## config.mk

```make
export PLATFORM = asap7
export DESIGN_NAME = muldiv_issue_ctrl_flat
export DESIGN_NICKNAME = d
export VERILOG_FILES = /design/src/rtl/muldiv_issue_ctrl_pkg.sv /design/src/rtl/muldiv_issue_ctrl_if.sv /design/src/rtl/muldiv_issue_ctrl_md_lat_counter.sv /design/src/rtl/muldiv_issue_ctrl.sv /design/src/flat_wrapper.sv
export SDC_FILE = /design/constraint.sdc
export NUM_CORES = 1
export LEC_CHECK = 0
export BUFFER_PORTS_ARGS = -buffer_cell BUFx2_ASAP7_75t_R
export CAP_MARGIN = 15
export CORE_UTILIZATION = 40
export CORNER = TC
export DETAILED_ROUTE_END_ITERATION = 12
export GPL_TIMING_DRIVEN = 0
export PLACE_DENSITY = 0.75
export SETUP_SLACK_MARGIN = 10.0
export SLEW_MARGIN = 20
export SYNTH_ARGS = -nofsm -noshare
export SYNTH_HDL_FRONTEND = slang
export SYNTH_SLANG_ARGS = --single-unit
```

## constraint.sdc

```tcl
# times in ps, capacitances in fF
create_clock -name clk -period 390 [get_ports clk]
set_input_delay 97.5 -clock clk [delete_from_list [all_inputs] [get_ports clk]]
set_output_delay 97.5 -clock clk [all_outputs]
set_load 1 [all_outputs]
```

## src/rtl/muldiv_issue_ctrl_pkg.sv

```systemverilog
// Shared decode constants, FSM encoding and instruction classifier for the HI/LO issue controller.
// Optional feature macro used by this slice: MULDIV_PERF_CNT_EN (adds a stall-cycle counter).
package muldiv_pkg;

  localparam logic [5:0] OP_RTYPE = 6'd0;
  localparam logic [5:0] FN_MFHI  = 6'd16;
  localparam logic [5:0] FN_MFLO  = 6'd18;
  localparam logic [5:0] FN_MULTU = 6'd25;
  localparam logic [5:0] FN_DIVU  = 6'd27;

  typedef enum logic {
    ST_IDLE = 1'b0,
    ST_BUSY = 1'b1
  } md_state_e;

  typedef struct packed {
    logic is_hilo_read;
    logic is_mul;
    logic is_div;
  } md_decode_t;

  function automatic md_decode_t md_decode(input logic [5:0] opcode, input logic [5:0] funct);
    md_decode_t d;
    d = '0;
    if (opcode == OP_RTYPE) begin
      d.is_hilo_read = (funct == FN_MFHI) || (funct == FN_MFLO);
      d.is_mul       = (funct == FN_MULTU);
      d.is_div       = (funct == FN_DIVU);
    end
    return d;
  endfunction

endpackage

```

## src/rtl/muldiv_issue_ctrl_if.sv

```systemverilog
// Decode-side bundle between the front end and the HI/LO issue controller.
// MULDIV_PERF_CNT_EN adds the stall_cnt signal to the bundle.
interface muldiv_issue_ctrl_if;
  import muldiv_pkg::*;

  // Handshake: there is no valid/ready pair; instr is offered whenever instr_valid=1 and flush=0,
  // and it is accepted in any cycle where pc_en=1 (pc_en=0 means hold the same instr next cycle).
  logic [31:0] instr;
  logic        instr_valid;
  logic        flush;
  logic        pc_en;
  logic        nop;
  logic        md_start;
  logic        md_div;
  logic        hilo_we;
  logic        busy;
  md_state_e   fsm_state;
`ifdef MULDIV_PERF_CNT_EN
  logic [31:0] stall_cnt;
`endif

`ifdef MULDIV_PERF_CNT_EN
  modport master (output instr, instr_valid, flush,
                  input  pc_en, nop, md_start, md_div, hilo_we, busy, fsm_state, stall_cnt);
  modport slave  (input  instr, instr_valid, flush,
                  output pc_en, nop, md_start, md_div, hilo_we, busy, fsm_state, stall_cnt);
`else
  modport master (output instr, instr_valid, flush,
                  input  pc_en, nop, md_start, md_div, hilo_we, busy, fsm_state);
  modport slave  (input  instr, instr_valid, flush,
                  output pc_en, nop, md_start, md_div, hilo_we, busy, fsm_state);
`endif

endinterface

```

## src/rtl/muldiv_issue_ctrl_md_lat_counter.sv

```systemverilog
// Loadable down-counter tracking the remaining busy cycles of the HI/LO unit.
module md_lat_counter #(
  parameter int CNT_W = 6
) (
  input  logic             clk,
  input  logic             reset,
  input  logic             load,
  input  logic [CNT_W-1:0] load_value,
  input  logic             dec,
  output logic [CNT_W-1:0] value,
  output logic             zero
);

  always_ff @(posedge clk) begin
    if (reset) begin
      value <= '0;
    end else if (load) begin
      value <= load_value;
    end else if (dec) begin
      value <= value - 1'b1;
    end
  end

  assign zero = (value == '0);

endmodule

```

## src/rtl/muldiv_issue_ctrl.sv

```systemverilog
// Issue controller for the shared MULTU/DIVU unit: starts ops, holds HI/LO users in decode, writes HI/LO.
// Define MULDIV_PERF_CNT_EN to add the stall_cnt performance counter.
module muldiv_issue_ctrl
  import muldiv_pkg::*;
#(
  parameter int MUL_LAT = 32,
  parameter int DIV_LAT = 34,
  parameter int CNT_W   = 6
) (
  input  logic                 clk,
  input  logic                 reset,
  muldiv_issue_ctrl_if.slave   bus
);

  localparam logic [CNT_W-1:0] MUL_LOAD = CNT_W'(MUL_LAT - 1);
  localparam logic [CNT_W-1:0] DIV_LOAD = CNT_W'(DIV_LAT - 1);

  md_state_e        state_q, state_d;
  logic             md_start_q, md_start_d;
  logic             md_div_q, md_div_d;
  logic             cnt_load, cnt_dec, cnt_zero;
  logic [CNT_W-1:0] cnt_load_value, cnt_value;
  md_decode_t       dec;
  logic             qualified, is_op, hilo_user, stall;
  logic             unused_instr_bits;

  // Only opcode and funct matter for HI/LO tracking.
  assign dec               = md_decode(bus.instr[31:26], bus.instr[5:0]);
  assign unused_instr_bits = ^bus.instr[25:6];
  assign qualified         = bus.instr_valid & ~bus.flush;
  assign is_op             = dec.is_mul | dec.is_div;
  assign hilo_user         = is_op | dec.is_hilo_read;

  md_lat_counter #(.CNT_W(CNT_W)) u_lat_counter (
    .clk        (clk),
    .reset      (reset),
    .load       (cnt_load),
    .load_value (cnt_load_value),
    .dec        (cnt_dec),
    .value      (cnt_value),
    .zero       (cnt_zero)
  );

  always_ff @(posedge clk) begin
    if (reset) begin
      state_q    <= ST_IDLE;
      md_start_q <= 1'b0;
      md_div_q   <= 1'b0;
    end else begin
      state_q    <= state_d;
      md_start_q <= md_start_d;
      md_div_q   <= md_div_d;
    end
  end

  always_comb begin
    state_d        = state_q;
    md_start_d     = 1'b0;
    md_div_d       = md_div_q;
    cnt_load       = 1'b0;
    cnt_load_value = '0;
    cnt_dec        = 1'b0;
    unique case (state_q)
      ST_IDLE: begin
        // The issuing instruction itself never stalls; the unit starts next cycle.
        if (qualified && is_op) begin
          state_d        = ST_BUSY;
          md_start_d     = 1'b1;
          md_div_d       = dec.is_div;
          cnt_load       = 1'b1;
          cnt_load_value = dec.is_div ? DIV_LOAD : MUL_LOAD;
        end
      end
      ST_BUSY: begin
        if (cnt_zero) begin
          state_d = ST_IDLE;
        end else begin
          cnt_dec = 1'b1;
        end
      end
      default: state_d = ST_IDLE;
    endcase
  end

  // The completion cycle still counts as busy, so a stalled consumer reads fresh HI/LO one cycle later.
  assign stall         = (state_q == ST_BUSY) & qualified & hilo_user;
  assign bus.pc_en     = ~stall;
  assign bus.nop       = stall;
  assign bus.md_start  = md_start_q;
  assign bus.md_div    = md_div_q;
  assign bus.hilo_we   = (state_q == ST_BUSY) & cnt_zero;
  assign bus.busy      = (state_q == ST_BUSY);
  assign bus.fsm_state = state_q;

`ifdef MULDIV_PERF_CNT_EN
  logic [31:0] stall_cnt_q;

  always_ff @(posedge clk) begin
    if (reset) begin
      stall_cnt_q <= '0;
    end else if (stall) begin
      stall_cnt_q <= stall_cnt_q + 32'd1;
    end
  end

  assign bus.stall_cnt = stall_cnt_q;
`endif

endmodule

```

## src/flat_wrapper.sv

```systemverilog
// flat-port wrapper written by rule: the top's interface ports become plain ports
module muldiv_issue_ctrl_flat import muldiv_pkg::*;
#(
  parameter int MUL_LAT = 32,
  parameter int DIV_LAT = 34,
  parameter int CNT_W   = 6
)
  (clk, reset, bus_instr, bus_instr_valid, bus_flush, bus_pc_en, bus_nop, bus_md_start, bus_md_div, bus_hilo_we, bus_busy, bus_fsm_state);
  muldiv_issue_ctrl_if bus_i ();
  input  logic clk;
  input  logic reset;
  input wire logic [$bits(bus_i.instr)-1:0] bus_instr;
  input wire logic [$bits(bus_i.instr_valid)-1:0] bus_instr_valid;
  input wire logic [$bits(bus_i.flush)-1:0] bus_flush;
  output wire logic [$bits(bus_i.pc_en)-1:0] bus_pc_en;
  output wire logic [$bits(bus_i.nop)-1:0] bus_nop;
  output wire logic [$bits(bus_i.md_start)-1:0] bus_md_start;
  output wire logic [$bits(bus_i.md_div)-1:0] bus_md_div;
  output wire logic [$bits(bus_i.hilo_we)-1:0] bus_hilo_we;
  output wire logic [$bits(bus_i.busy)-1:0] bus_busy;
  output wire logic [$bits(bus_i.fsm_state)-1:0] bus_fsm_state;
  assign bus_i.instr = bus_instr;
  assign bus_i.instr_valid = bus_instr_valid;
  assign bus_i.flush = bus_flush;
  assign bus_pc_en = bus_i.pc_en;
  assign bus_nop = bus_i.nop;
  assign bus_md_start = bus_i.md_start;
  assign bus_md_div = bus_i.md_div;
  assign bus_hilo_we = bus_i.hilo_we;
  assign bus_busy = bus_i.busy;
  assign bus_fsm_state = bus_i.fsm_state;
  muldiv_issue_ctrl #(.MUL_LAT(MUL_LAT), .DIV_LAT(DIV_LAT), .CNT_W(CNT_W)) u_core (.clk(clk), .reset(reset), .bus(bus_i));
endmodule
```

== After elaboration in Yosys (flattened, before gate mapping) ==
Cells that the tools add are included.
Cells by class
  add/subtract/negate cells: 1
  bitwise logic cells: 9
  equal/unequal tests: 4
  reduce and logical (&&, ||, !) cells: 6
  muxes and demuxes: 11
Operators with widths (number)
  $mux W6: 5
  $eq A6 B5 Y1 const B: 4
  $logic_not A6 Y1: 2
  $sub A6 B1 Y6 const B: 1
  $and A1 B1 Y1: 4
  $mux W1: 4
  $mux W3: 1
  $not A1 Y1: 3
  $or A1 B1 Y1: 2
  $pmux W1 S2: 1
  $reduce_and A2 Y1: 1
  $reduce_bool A2 Y1: 1
  $logic_and A1 B1 Y1: 1
  $logic_or A1 B1 Y1: 1
Storage, ports and cells
  input bits: 36
  flip-flop bits (word level): 9
  word-level logic and storage cells: 35
  output and inout port bits: 7

== Longest topological paths before layout ==
Gate-level depths: netlist (run 1).
  depth after elaboration: 8
  gate-level depth with buffers: 5
  mapped depth without buffers: 5

== By module ==
Synthesis (run 1) repeated with hierarchy kept, for this count alone.
Second synthesis, totals
  cell total of the unflattened synthesis: 76
  area, all modules: 9.331 µm²
Modules (own cells, without submodules)
  md_lat_counter: cells each 47, sequential area each 1.750 µm², area each 6.022 µm², times used 1
  muldiv_issue_ctrl: cells each 29, sequential area each 0.875 µm², area each 3.310 µm², times used 1

== Worst setup path before layout (run 1) ==
OpenSTA, ideal clock, no wires.
  path kind: in2out
  from: input port bus_instr[29]
  to: output port bus_pc_en
  arrival time: 242.0 ps
  required time: 292.5 ps
  stages on the path: 5
  path slack: 50.5 ps
  path buffers: 0
  cells stage by stage: OR4x1 -> OR4x2 -> NOR2x1 -> AND3x1 -> INVx1
On the way
  word-level cells in the longest chain between the ends: 6
RTL lines
  start, declared: RTL line flat_wrapper.sv:12  | input wire logic [$bits(bus_i.instr)-1:0] bus_instr;
  $logic_not A6 Y1 *: RTL line muldiv_issue_ctrl_pkg.sv:25  | if (opcode == OP_RTYPE) begin
  $mux W3 *: RTL line muldiv_issue_ctrl_pkg.sv:25
  $or A1 B1 Y1: RTL line muldiv_issue_ctrl.sv:31  | assign is_op = dec.is_mul | dec.is_div;
  $or A1 B1 Y1 *: RTL line muldiv_issue_ctrl.sv:32  | assign hilo_user = is_op | dec.is_hilo_read;
  $and A1 B1 Y1 *: RTL line muldiv_issue_ctrl.sv:86  | assign stall = (state_q == ST_BUSY) & qualified & hilo_user;
  via bus_nop: RTL line flat_wrapper.sv:16  | output wire logic [$bits(bus_i.nop)-1:0] bus_nop;
  $not A1 Y1 *: RTL line muldiv_issue_ctrl.sv:87  | assign bus.pc_en = ~stall;
  end, declared: RTL line flat_wrapper.sv:15  | output wire logic [$bits(bus_i.pc_en)-1:0] bus_pc_en;
Mark *: on every way through the listed nets, which the timed path passes. The rest lies on a longest branch.

== Final worst setup path (run 1) ==
  from: input port bus_instr[29]
  to: output port bus_pc_en
On the way
  word-level cells in the longest chain between the ends: 6
RTL lines (RTL line)
  $logic_not A6 Y1 *: muldiv_issue_ctrl_pkg.sv:25
  $mux W3 *: muldiv_issue_ctrl_pkg.sv:25
  $or A1 B1 Y1: muldiv_issue_ctrl.sv:31
  $or A1 B1 Y1 *: muldiv_issue_ctrl.sv:32
  $and A1 B1 Y1 *: muldiv_issue_ctrl.sv:86
  $not A1 Y1 *: muldiv_issue_ctrl.sv:87
Every way passes the cells marked *; elsewhere a longest branch is shown, timed or not.

==> impl_metrics.py, run 1 <==
metrics = {
    "global_route": {
        "grt_max_degree": 9,
        "grt_overflow_total": 0,
        "grt_pass1_vias": 662,
        "grt_pass1_wl_um": 258,
        "gr-usage-all-layers_pct": 4.939,
    },
    "setup_path": {
        "r2r-start": "u_core.u_lat_counter.value[0]",
        "arrival_ps": 277,
        "worst-path-max-fanout": 5,
        "r2r_end": "u_core.u_lat_counter.value[2]",
        "required_ps": 293,
        "crit_type": "primary input to output pin",
        "cp-startpoint": "bus_instr[29]",
        "rr_worst_depth": 5,
        "r2r_slack_ps": 142,
        "startpoint_type": "primary input",
        "crit_end": "bus_pc_en",
        "worst_setup_path_end_kind": "output pin",
    },
    "cells_and_area": {
        "multi_input_area_um2": 4.316,
        "drive_above_1_share_pct": 46.59,
        "layout.area.seq_um2": 2.624,
        "fillers": 92,
        "nNetsFinal": 125,
        "syn2layout_area_growth_pct": 37.10,
        "insertedDiodeCount": 0,
    },
    "status": {
        "status": "finished, final reports clean",
    },
    "floorplanning": {
        "fp.dieArea_um2": 40.53,
        "num_rows": 15,
        "die_h_um": 6.366,
        "core_area_um2": 17.50,
        "die_x_um": 6.366,
        "pin_count": 43,
        "initial_core_util_pct": 43.58,
    },
    "timing": {
        "grt_setup_unrepaired": "no",
        "tightest_slew_ps": 53.85,
        "maxSlewHeadroom_pct": 83.17,
        "post-route-min-period_ps": 374.8,
        "max_freq_mhz": 2668,
        "fin_skew_ps": 3.283,
        "maxSlewViolCount": 0,
        "fin_crit_sh_pct": 96.11,
        "hold_viol_final": 0,
        "finalSetupViolCount": 0,
        "fin_tns_setup_ps": 0,
    },
    "clocking": {
        "cts_post_setup_buffers_inserted": 0,
        "postCtsHoldBufs": 0,
        "clk_pin_slew_worst_paths_ps": 22,
        "cts-root-buf": "BUFx2",
        "ctsResizeCount": 0,
        "cts_sinks": 9,
        "ctsHtreeMaxLevel": 1,
        "clk_latency_ps": 40,
        "cts_tree": "done",
        "clk_path_buf_depth": 2,
        "numCtsBuffers": 3,
    },
    "drt": {
        "first_iter_violations": 6,
        "drc": 0,
        "wl_per_cell_um": 1.271,
        "drt-total-wl_um": 150,
        "viasPerCell": 5.432,
        "vias": 641,
        "drtPass1Iterations": 3,
        "drtAntennaViolNets": 0,
    },
    "run": {
        "cap_violations": 0,
    },
    "synthesis": {
        "synth_area_um2": 7.625,
        "synth_nets": 99,
        "yosysSeqAreaShare_pct": 34.42,
        "ys_ff_latch": 9,
        "avgSynthCellArea_um2": 0.1210,
        "ys_warn_count": 1,
        "synth_cell_types": 22,
        "synthCells": 63,
    },
    "worst_hold_path": {
        "hp-start": "u_core.u_lat_counter.value[0]",
        "min_path_type": "flop to flop",
    },
    "pwr": {
        "power_uw": 61.55,
        "vdd_drop_max_mv": 1.556,
        "cellPowerDensity_nw_per_um2": 5888,
        "power.leakage_uw": 0.009816,
    },
    "placed_design": {
        "io_buffer_count": 21,
        "place_hpwl_um": 124.3,
        "place_congestion": 0.4866,
    },
}
==> cell usage after synthesis <==
library cell / number / area share [%]
AOI21x1: 4 / 6.1
AND2x2: 2 / 2.3
INVx2: 1 / 0.76
AND3x2: 1 / 1.3
OR4x1: 2 / 2.7
INVx1: 11 / 6.3
NOR3x1: 1 / 2.1
AND3x1: 2 / 2.3
NAND3x1: 1 / 2.1
OA21x2: 2 / 2.7
OR4x2: 2 / 3.1
OR3x1: 6 / 6.9
OA211x2: 3 / 4.6
AND4x1: 3 / 4.0
NOR2x1: 4 / 4.6
AO21x1: 2 / 2.3
DFFHQNx1: 9 / 34
NOR2x2: 1 / 1.9
XNOR2x2: 2 / 4.2
AOI211x1: 1 / 2.3
NAND2x1: 1 / 1.1
BUFx2: 2 / 1.9
==> cell type report <==
type                    instances  area share (%)
flip-flops and latches          9           25.10
repair buffers                 21           14.64
multi-input cells              40           41.28
clock buffers                   4           4.045
plain buffers                   2           1.395
well taps                      30           8.368
inverters                      12           5.160
==> stage by stage <==
step                hold slack [ps]  setup slack, ps  util, %  cells  instance area [um2]
global placement              59.55            16.30    57.33    114                10.03
finish                        61.25            15.18    59.75    118                10.45
detailed placement            61.67            16.57    57.33    114                10.03
CTS                           61.52            15.31    59.75    118                10.45
global route                  65.00            11.00    59.75    118                10.45
floorplan                     56.51            50.51        -     63                7.625
==> sequential cells by signal (all words and copies together), names as in the netlist <==
signal and flops:
u_core.bus.md_start 1, u_core.u_lat_counter.value 6, u_core.bus.busy 1, u_core.bus.md_div 1
==> worst max-delay path: stages <==
cell,delay (ps)
BUFx2,15
OR4x1,37
OR4x2,56
NOR2x1,14
AND3x1,28
INVx1,9
BUFx2,19
==> kinds of logic after synthesis <==
kind of cell           after synthesis  share of synthesized area, %
AO/OA/AOI/OAI                       12                         17.97
XOR/XNOR                             2                         4.207
buffers and inverters               14                         8.987
flip-flops                           9                         34.42
AND/OR/NAND/NOR                     26                         34.42
==> metal layers <==
layer | global-route usage [%] | vias up | share of wire, % | wire length [um]
M4 | 2.347 | 21 | 11 | 16
M7 | 0 | - | 0 | 0
M3 | 8.844 | 46 | 40 | 60
M6 | 0 | 0 | 0 | 0
M5 | 3.337 | 0 | 11 | 17
M2 | 9.926 | 309 | 37 | 55
M1 | - | 265 | - | -
==> where the power goes <==
group	switching, uW	internal (uW)	total, uW
logic	2.27	2.83	5.10
registers	0.00390	27.2	27.2
clock network	10.7	18.6	29.2
==> cells in the final DEF, fill, tap and decap left out, drive strengths merged <==
cell    netlist  layout
AOI21         4       4
OR4           4       4
DFFHQN        9       9
AND3          3       3
NAND3         1       1
INV          12      12
AO21          2       2
NAND2         1       1
AND2          2       2
AND4          3       3
BUF           2      27
OA211         3       3
AOI211        1       1
NOR3          1       1
XNOR2         2       2
OA21          2       2
OR3           6       6
NOR2          5       5
==> how the worst min path moves through the flow <==
stage | to | slack, ps | depth (start not counted)
after detailed placement | u_core.u_lat_counter.value[0] | 62 | 1
after floorplan | u_core.u_lat_counter.value[0] | 57 | 1
after global placement | u_core.u_lat_counter.value[0] | 60 | 1
final | u_core.u_lat_counter.value[0] | 61 | 1
after CTS | u_core.u_lat_counter.value[0] | 62 | 1
after global routing | u_core.u_lat_counter.value[0] | 65 | 1
Note: power is estimated with default switching activity, not from simulation.
==> inputs of run 2 (changes only) <==
- CORE_UTILIZATION: 40 -> 35
- PLACE_DENSITY: 0.75 -> 0.67
==> impl_metrics.py, run 2 (synthesis results as in run 1) <==
metrics = {
    "global_route": {
        "grt_overflow_total": 0,
        "gr-usage-all-layers_pct": 4.414,
        "grt_pass1_wl_um": 234,
        "grt_max_degree": 9,
        "grt_pass1_vias": 654,
    },
    "clocking": {
        "cts_sinks": 9,
        "clk_path_buf_depth": 2,
        "clk_latency_ps": 40,
        "ctsHtreeMaxLevel": 1,
        "cts-root-buf": "BUFx2",
        "numCtsBuffers": 3,
        "cts_post_setup_buffers_inserted": 0,
        "clk_pin_slew_worst_paths_ps": 20,
        "cts_tree": "done",
        "ctsResizeCount": 0,
        "postCtsHoldBufs": 0,
    },
    "pwr": {
        "vdd_drop_max_mv": 2.261,
        "power.leakage_uw": 0.009817,
        "cellPowerDensity_nw_per_um2": 5859,
    },
    "drt": {
        "wl_per_cell_um": 1.192,
        "first_iter_violations": 24,
        "drtPass1Iterations": 2,
        "route.m3.wl_um": 65,
        "drc": 0,
        "vias": 639,
        "topRoutingLayerUsed": "M5",
        "wl_m2_um": 44,
        "dr_wl_m4_um": 14,
        "drt-total-wl_um": 143,
        "drtAntennaViolNets": 0,
        "viasPerCell": 5.325,
    },
    "timing": {
        "fin_skew_ps": 2.498,
        "whs_ps": 59.91,
        "hold_viol_final": 0,
        "tightest_slew_ps": 51.68,
        "finalSetupViolCount": 0,
        "fin_tns_setup_ps": 0,
        "post-route-min-period_ps": 370.7,
        "maxSlewViolCount": 0,
        "max_freq_mhz": 2698,
        "maxSlewHeadroom_pct": 83.85,
        "grt_setup_unrepaired": "no",
        "fin_crit_sh_pct": 95.05,
    },
    "setup_path": {
        "r2r-start": "u_core.u_lat_counter.value[0]",
        "arrival_ps": 273,
        "crit_type": "primary input to output pin",
        "rr_worst_depth": 5,
        "required_ps": 293,
        "worst_setup_path_end_kind": "output pin",
        "crit_end": "bus_pc_en",
        "r2r_end": "u_core.u_lat_counter.value[2]",
        "r2r_slack_ps": 141,
        "worst-path-max-fanout": 5,
        "cp-startpoint": "bus_instr[29]",
        "startpoint_type": "primary input",
    },
    "floorplanning": {
        "fp.dieArea_um2": 44.45,
        "num_rows": 16,
        "initial_core_util_pct": 38.45,
        "pin_count": 43,
        "die_x_um": 6.667,
        "core_area_um2": 19.83,
        "die_h_um": 6.667,
    },
    "run": {
        "cap_violations": 0,
    },
    "placed_design": {
        "dp_cells": 116,
        "io_buffer_count": 21,
        "place_hpwl_um": 125.1,
        "place_congestion": 0.4838,
    },
    "cells_and_area": {
        "fin_cells": 120,
        "largest_register": "u_core.u_lat_counter.value",
        "final_common_cell": "BUFx2",
        "nNetsFinal": 125,
        "insertedDiodeCount": 0,
        "mostFrequentLayoutCells": "BUFx2, INVx1, DFFHQNx1, OR3x1",
        "drive_above_1_share_pct": 46.59,
        "syn2layout_area_growth_pct": 37.86,
        "largest_reg_flops": 6,
    },
    "status": {
        "status": "finished, final reports clean",
    },
    "worst_hold_path": {
        "min_path_type": "flop to flop",
    },
}
run 2: layer usage:
layer	vias to the layer above	GRT usage [%]
M5	0	3.082
M3	44	8.172
M4	22	3.301
M1	265	-
M7	-	0
M6	0	0
M2	308	7.476
run 2: worst min path at each step:
stage,start,end,slack (ps),cells past startpoint
after global routing,u_core.u_lat_counter.value[0],u_core.u_lat_counter.value[0],64,1
after global placement,u_core.u_lat_counter.value[0],u_core.u_lat_counter.value[0],59,1
after CTS,u_core.u_lat_counter.value[0],u_core.u_lat_counter.value[0],60,1
after floorplan,u_core.u_lat_counter.value[0],u_core.u_lat_counter.value[0],57,1
final,u_core.u_lat_counter.value[0],u_core.u_lat_counter.value[0],60,1
after detailed placement,u_core.u_lat_counter.value[0],u_core.u_lat_counter.value[0],60,1
run 2: layout make-up:
class / instances / area (um2)
fill: 118 / 9.317
tap: 32 / 0.9331
timing repair buffer: 21 / 1.531
multi-input combinational: 40 / 4.316
sequential: 9 / 2.624
clock buffer: 4 / 0.4228
inverter: 12 / 0.5395
buffer: 2 / 0.1458
run 2: worst max-delay path, stage by stage:
cell,delay [ps]
BUFx2,15
OR4x1,37
OR4x2,51
NOR2x1,15
AND3x1,29
INVx1,9
BUFx2,19
run 2: power breakdown:
| part | switching, uW | internal (uW) | total, uW |
|---|---|---|---|
| combinational | 2.18 | 2.83 | 5.01 |
| sequential | 0.00389 | 27.2 | 27.2 |
| clock | 10.8 | 18.5 | 29.4 |
| total | 13.0 | 48.6 | 61.6 |
run 2: stage by stage:
step	power, uW	worst slack, ps	utilization [%]	cell area [um2]
2_1_floorplan	30.53	50.51	-	7.625
3_3_place_gp	33.30	15.87	50.88	10.09
3_5_place_dp	33.37	15.02	50.88	10.09
4_1_cts	61.51	14.75	53.01	10.51
5_1_grt	62.67	14.46	53.01	10.51
6_report	61.59	19.31	53.01	10.51
==> inputs of run 3 (changes only) <==
==> constraint.sdc (replaced) <==
# times in ps, capacitances in fF
create_clock -name clk -period 390 [get_ports clk]
set_input_delay 0 -clock clk [delete_from_list [all_inputs] [get_ports clk]]
set_output_delay 0 -clock clk [all_outputs]
set_load 1 [all_outputs]
==> impl_metrics.py, run 3 (synthesis results as in run 1) <==
metrics = {
    "clocking": {
        "cts-root-buf": "BUFx2",
        "cts_post_setup_buffers_inserted": 0,
        "numCtsBuffers": 3,
        "cts_sinks": 9,
        "ctsHtreeMaxLevel": 1,
        "clk_pin_slew_worst_paths_ps": 21,
        "clk_path_buf_depth": 2,
        "cts_tree": "done",
        "clk_latency_ps": 40,
        "ctsResizeCount": 0,
        "postCtsHoldBufs": 5,
    },
    "setup_path": {
        "startpoint_type": "flop",
        "rr_worst_depth": 5,
        "required_ps": 426,
        "arrival_ps": 285,
        "crit_type": "flop to flop",
        "worst_setup_path_end_kind": "flop",
        "worst-path-max-fanout": 5,
    },
    "timing": {
        "fin_skew_ps": 2.746,
        "finalSetupViolCount": 0,
        "fin_crit_sh_pct": 63.78,
        "maxSlewHeadroom_pct": 83.85,
        "whs_ps": 6.021,
        "fin_tns_setup_ps": 0,
        "hold_viol_final": 0,
        "grt_setup_unrepaired": "no",
        "maxSlewViolCount": 0,
        "tightest_slew_ps": 51.68,
        "post-route-min-period_ps": 248.8,
        "max_freq_mhz": 4020,
        "fin_ws_ps": 141.2,
    },
    "drt": {
        "drtAntennaViolNets": 0,
        "route.m3.wl_um": 71,
        "drc": 0,
        "wl_per_cell_um": 1.184,
        "dr_wl_m4_um": 12,
        "drt-total-wl_um": 148,
        "first_iter_violations": 18,
        "viasPerCell": 5.216,
        "vias": 652,
        "wl_m2_um": 45,
        "drtPass1Iterations": 2,
    },
    "cells_and_area": {
        "nNetsFinal": 130,
        "drive_above_1_share_pct": 49.46,
        "mostFrequentLayoutCells": "BUFx2, INVx1, DFFHQNx1, OR3x1",
        "final_common_cell": "BUFx2",
        "syn2layout_area_growth_pct": 42.65,
        "fin_cells": 125,
        "largest_reg_flops": 6,
        "insertedDiodeCount": 0,
        "largest_register": "u_core.u_lat_counter.value",
        "utilization_pct": 54.85,
        "fillers": 121,
    },
    "floorplanning": {
        "die_h_um": 6.667,
        "initial_core_util_pct": 38.45,
        "die_x_um": 6.667,
        "fp.dieArea_um2": 44.45,
        "core_area_um2": 19.83,
        "num_rows": 16,
        "pin_count": 43,
    },
    "global_route": {
        "grt_overflow_total": 0,
        "grt_pass1_wl_um": 247,
        "grt_max_degree": 9,
        "gr-usage-all-layers_pct": 4.634,
        "grt_pass1_vias": 676,
    },
    "worst_hold_path": {
        "whs_path_depth": 4,
        "min_path_type": "primary input to flop",
    },
    "placed_design": {
        "dp_cells": 116,
        "place_congestion": 0.4838,
        "io_buffer_count": 21,
        "place_hpwl_um": 125.1,
        "place_worst_setup_slack_ps": 143.3,
    },
    "status": {
        "status": "finished, final reports clean",
    },
    "pwr": {
        "power.leakage_uw": 0.01022,
        "vdd_drop_max_mv": 2.245,
        "cellPowerDensity_nw_per_um2": 5718,
    },
    "run": {
        "cap_violations": 0,
    },
}
## run 3: changes by cell type in the layout (fill, tap and decap cells not counted)
| cell | delta |
|---|---|
| BUFx2 | +5 |
## run 3: cell type report
class | count | area, um2 | area share [%]
Buffer | 2 | 0.1458 | 1.340
Multi-Input combinational cell | 40 | 4.316 | 39.68
Sequential cell | 9 | 2.624 | 24.13
Clock buffer | 4 | 0.4228 | 3.887
Timing Repair Buffer | 26 | 1.895 | 17.43
Inverter | 12 | 0.5395 | 4.960
Tap cell | 32 | 0.9331 | 8.579
## run 3: per-layer routing
metal,GRT usage (%),vias up,share of wire [%]
M6,0,0,0
M5,3.082,0,13
M3,8.841,42,48
M1,-,275,-
M2,8.004,313,30
M4,3.107,22,8.1
M7,0,-,0
## run 3: per-stage QoR
step	total power [uW]	instance area, um2
2_1_floorplan	30.53	7.625
3_3_place_gp	33.30	10.09
3_5_place_dp	33.37	10.09
4_1_cts	62.18	10.88
5_1_grt	63.39	10.88
6_report	62.20	10.88
## run 3: worst paths after layout
check                                              startpoint                       endpoint  slack [ps]
worst min register to register  u_core.u_lat_counter.value[0]  u_core.u_lat_counter.value[0]          60
worst min-delay path                            bus_instr[26]            u_core.bus.md_start           6
worst max-delay path            u_core.u_lat_counter.value[0]  u_core.u_lat_counter.value[2]         141
worst max register to register  u_core.u_lat_counter.value[0]  u_core.u_lat_counter.value[2]         141
## run 3: power breakdown
| group | internal, uW | switching [uW] |
|---|---|---|
| clock network | 18.5 | 10.7 |
| registers | 27.2 | 0.00390 |
| logic | 3.34 | 2.35 |
## run 3: worst max-delay path, stage by stage, from the launching register on
cell,delay [ps]
DFFHQNx1,66
AND4x1,52
AOI211x1,34
NAND2x1,24
XNOR2x2,38
OA211x2,31
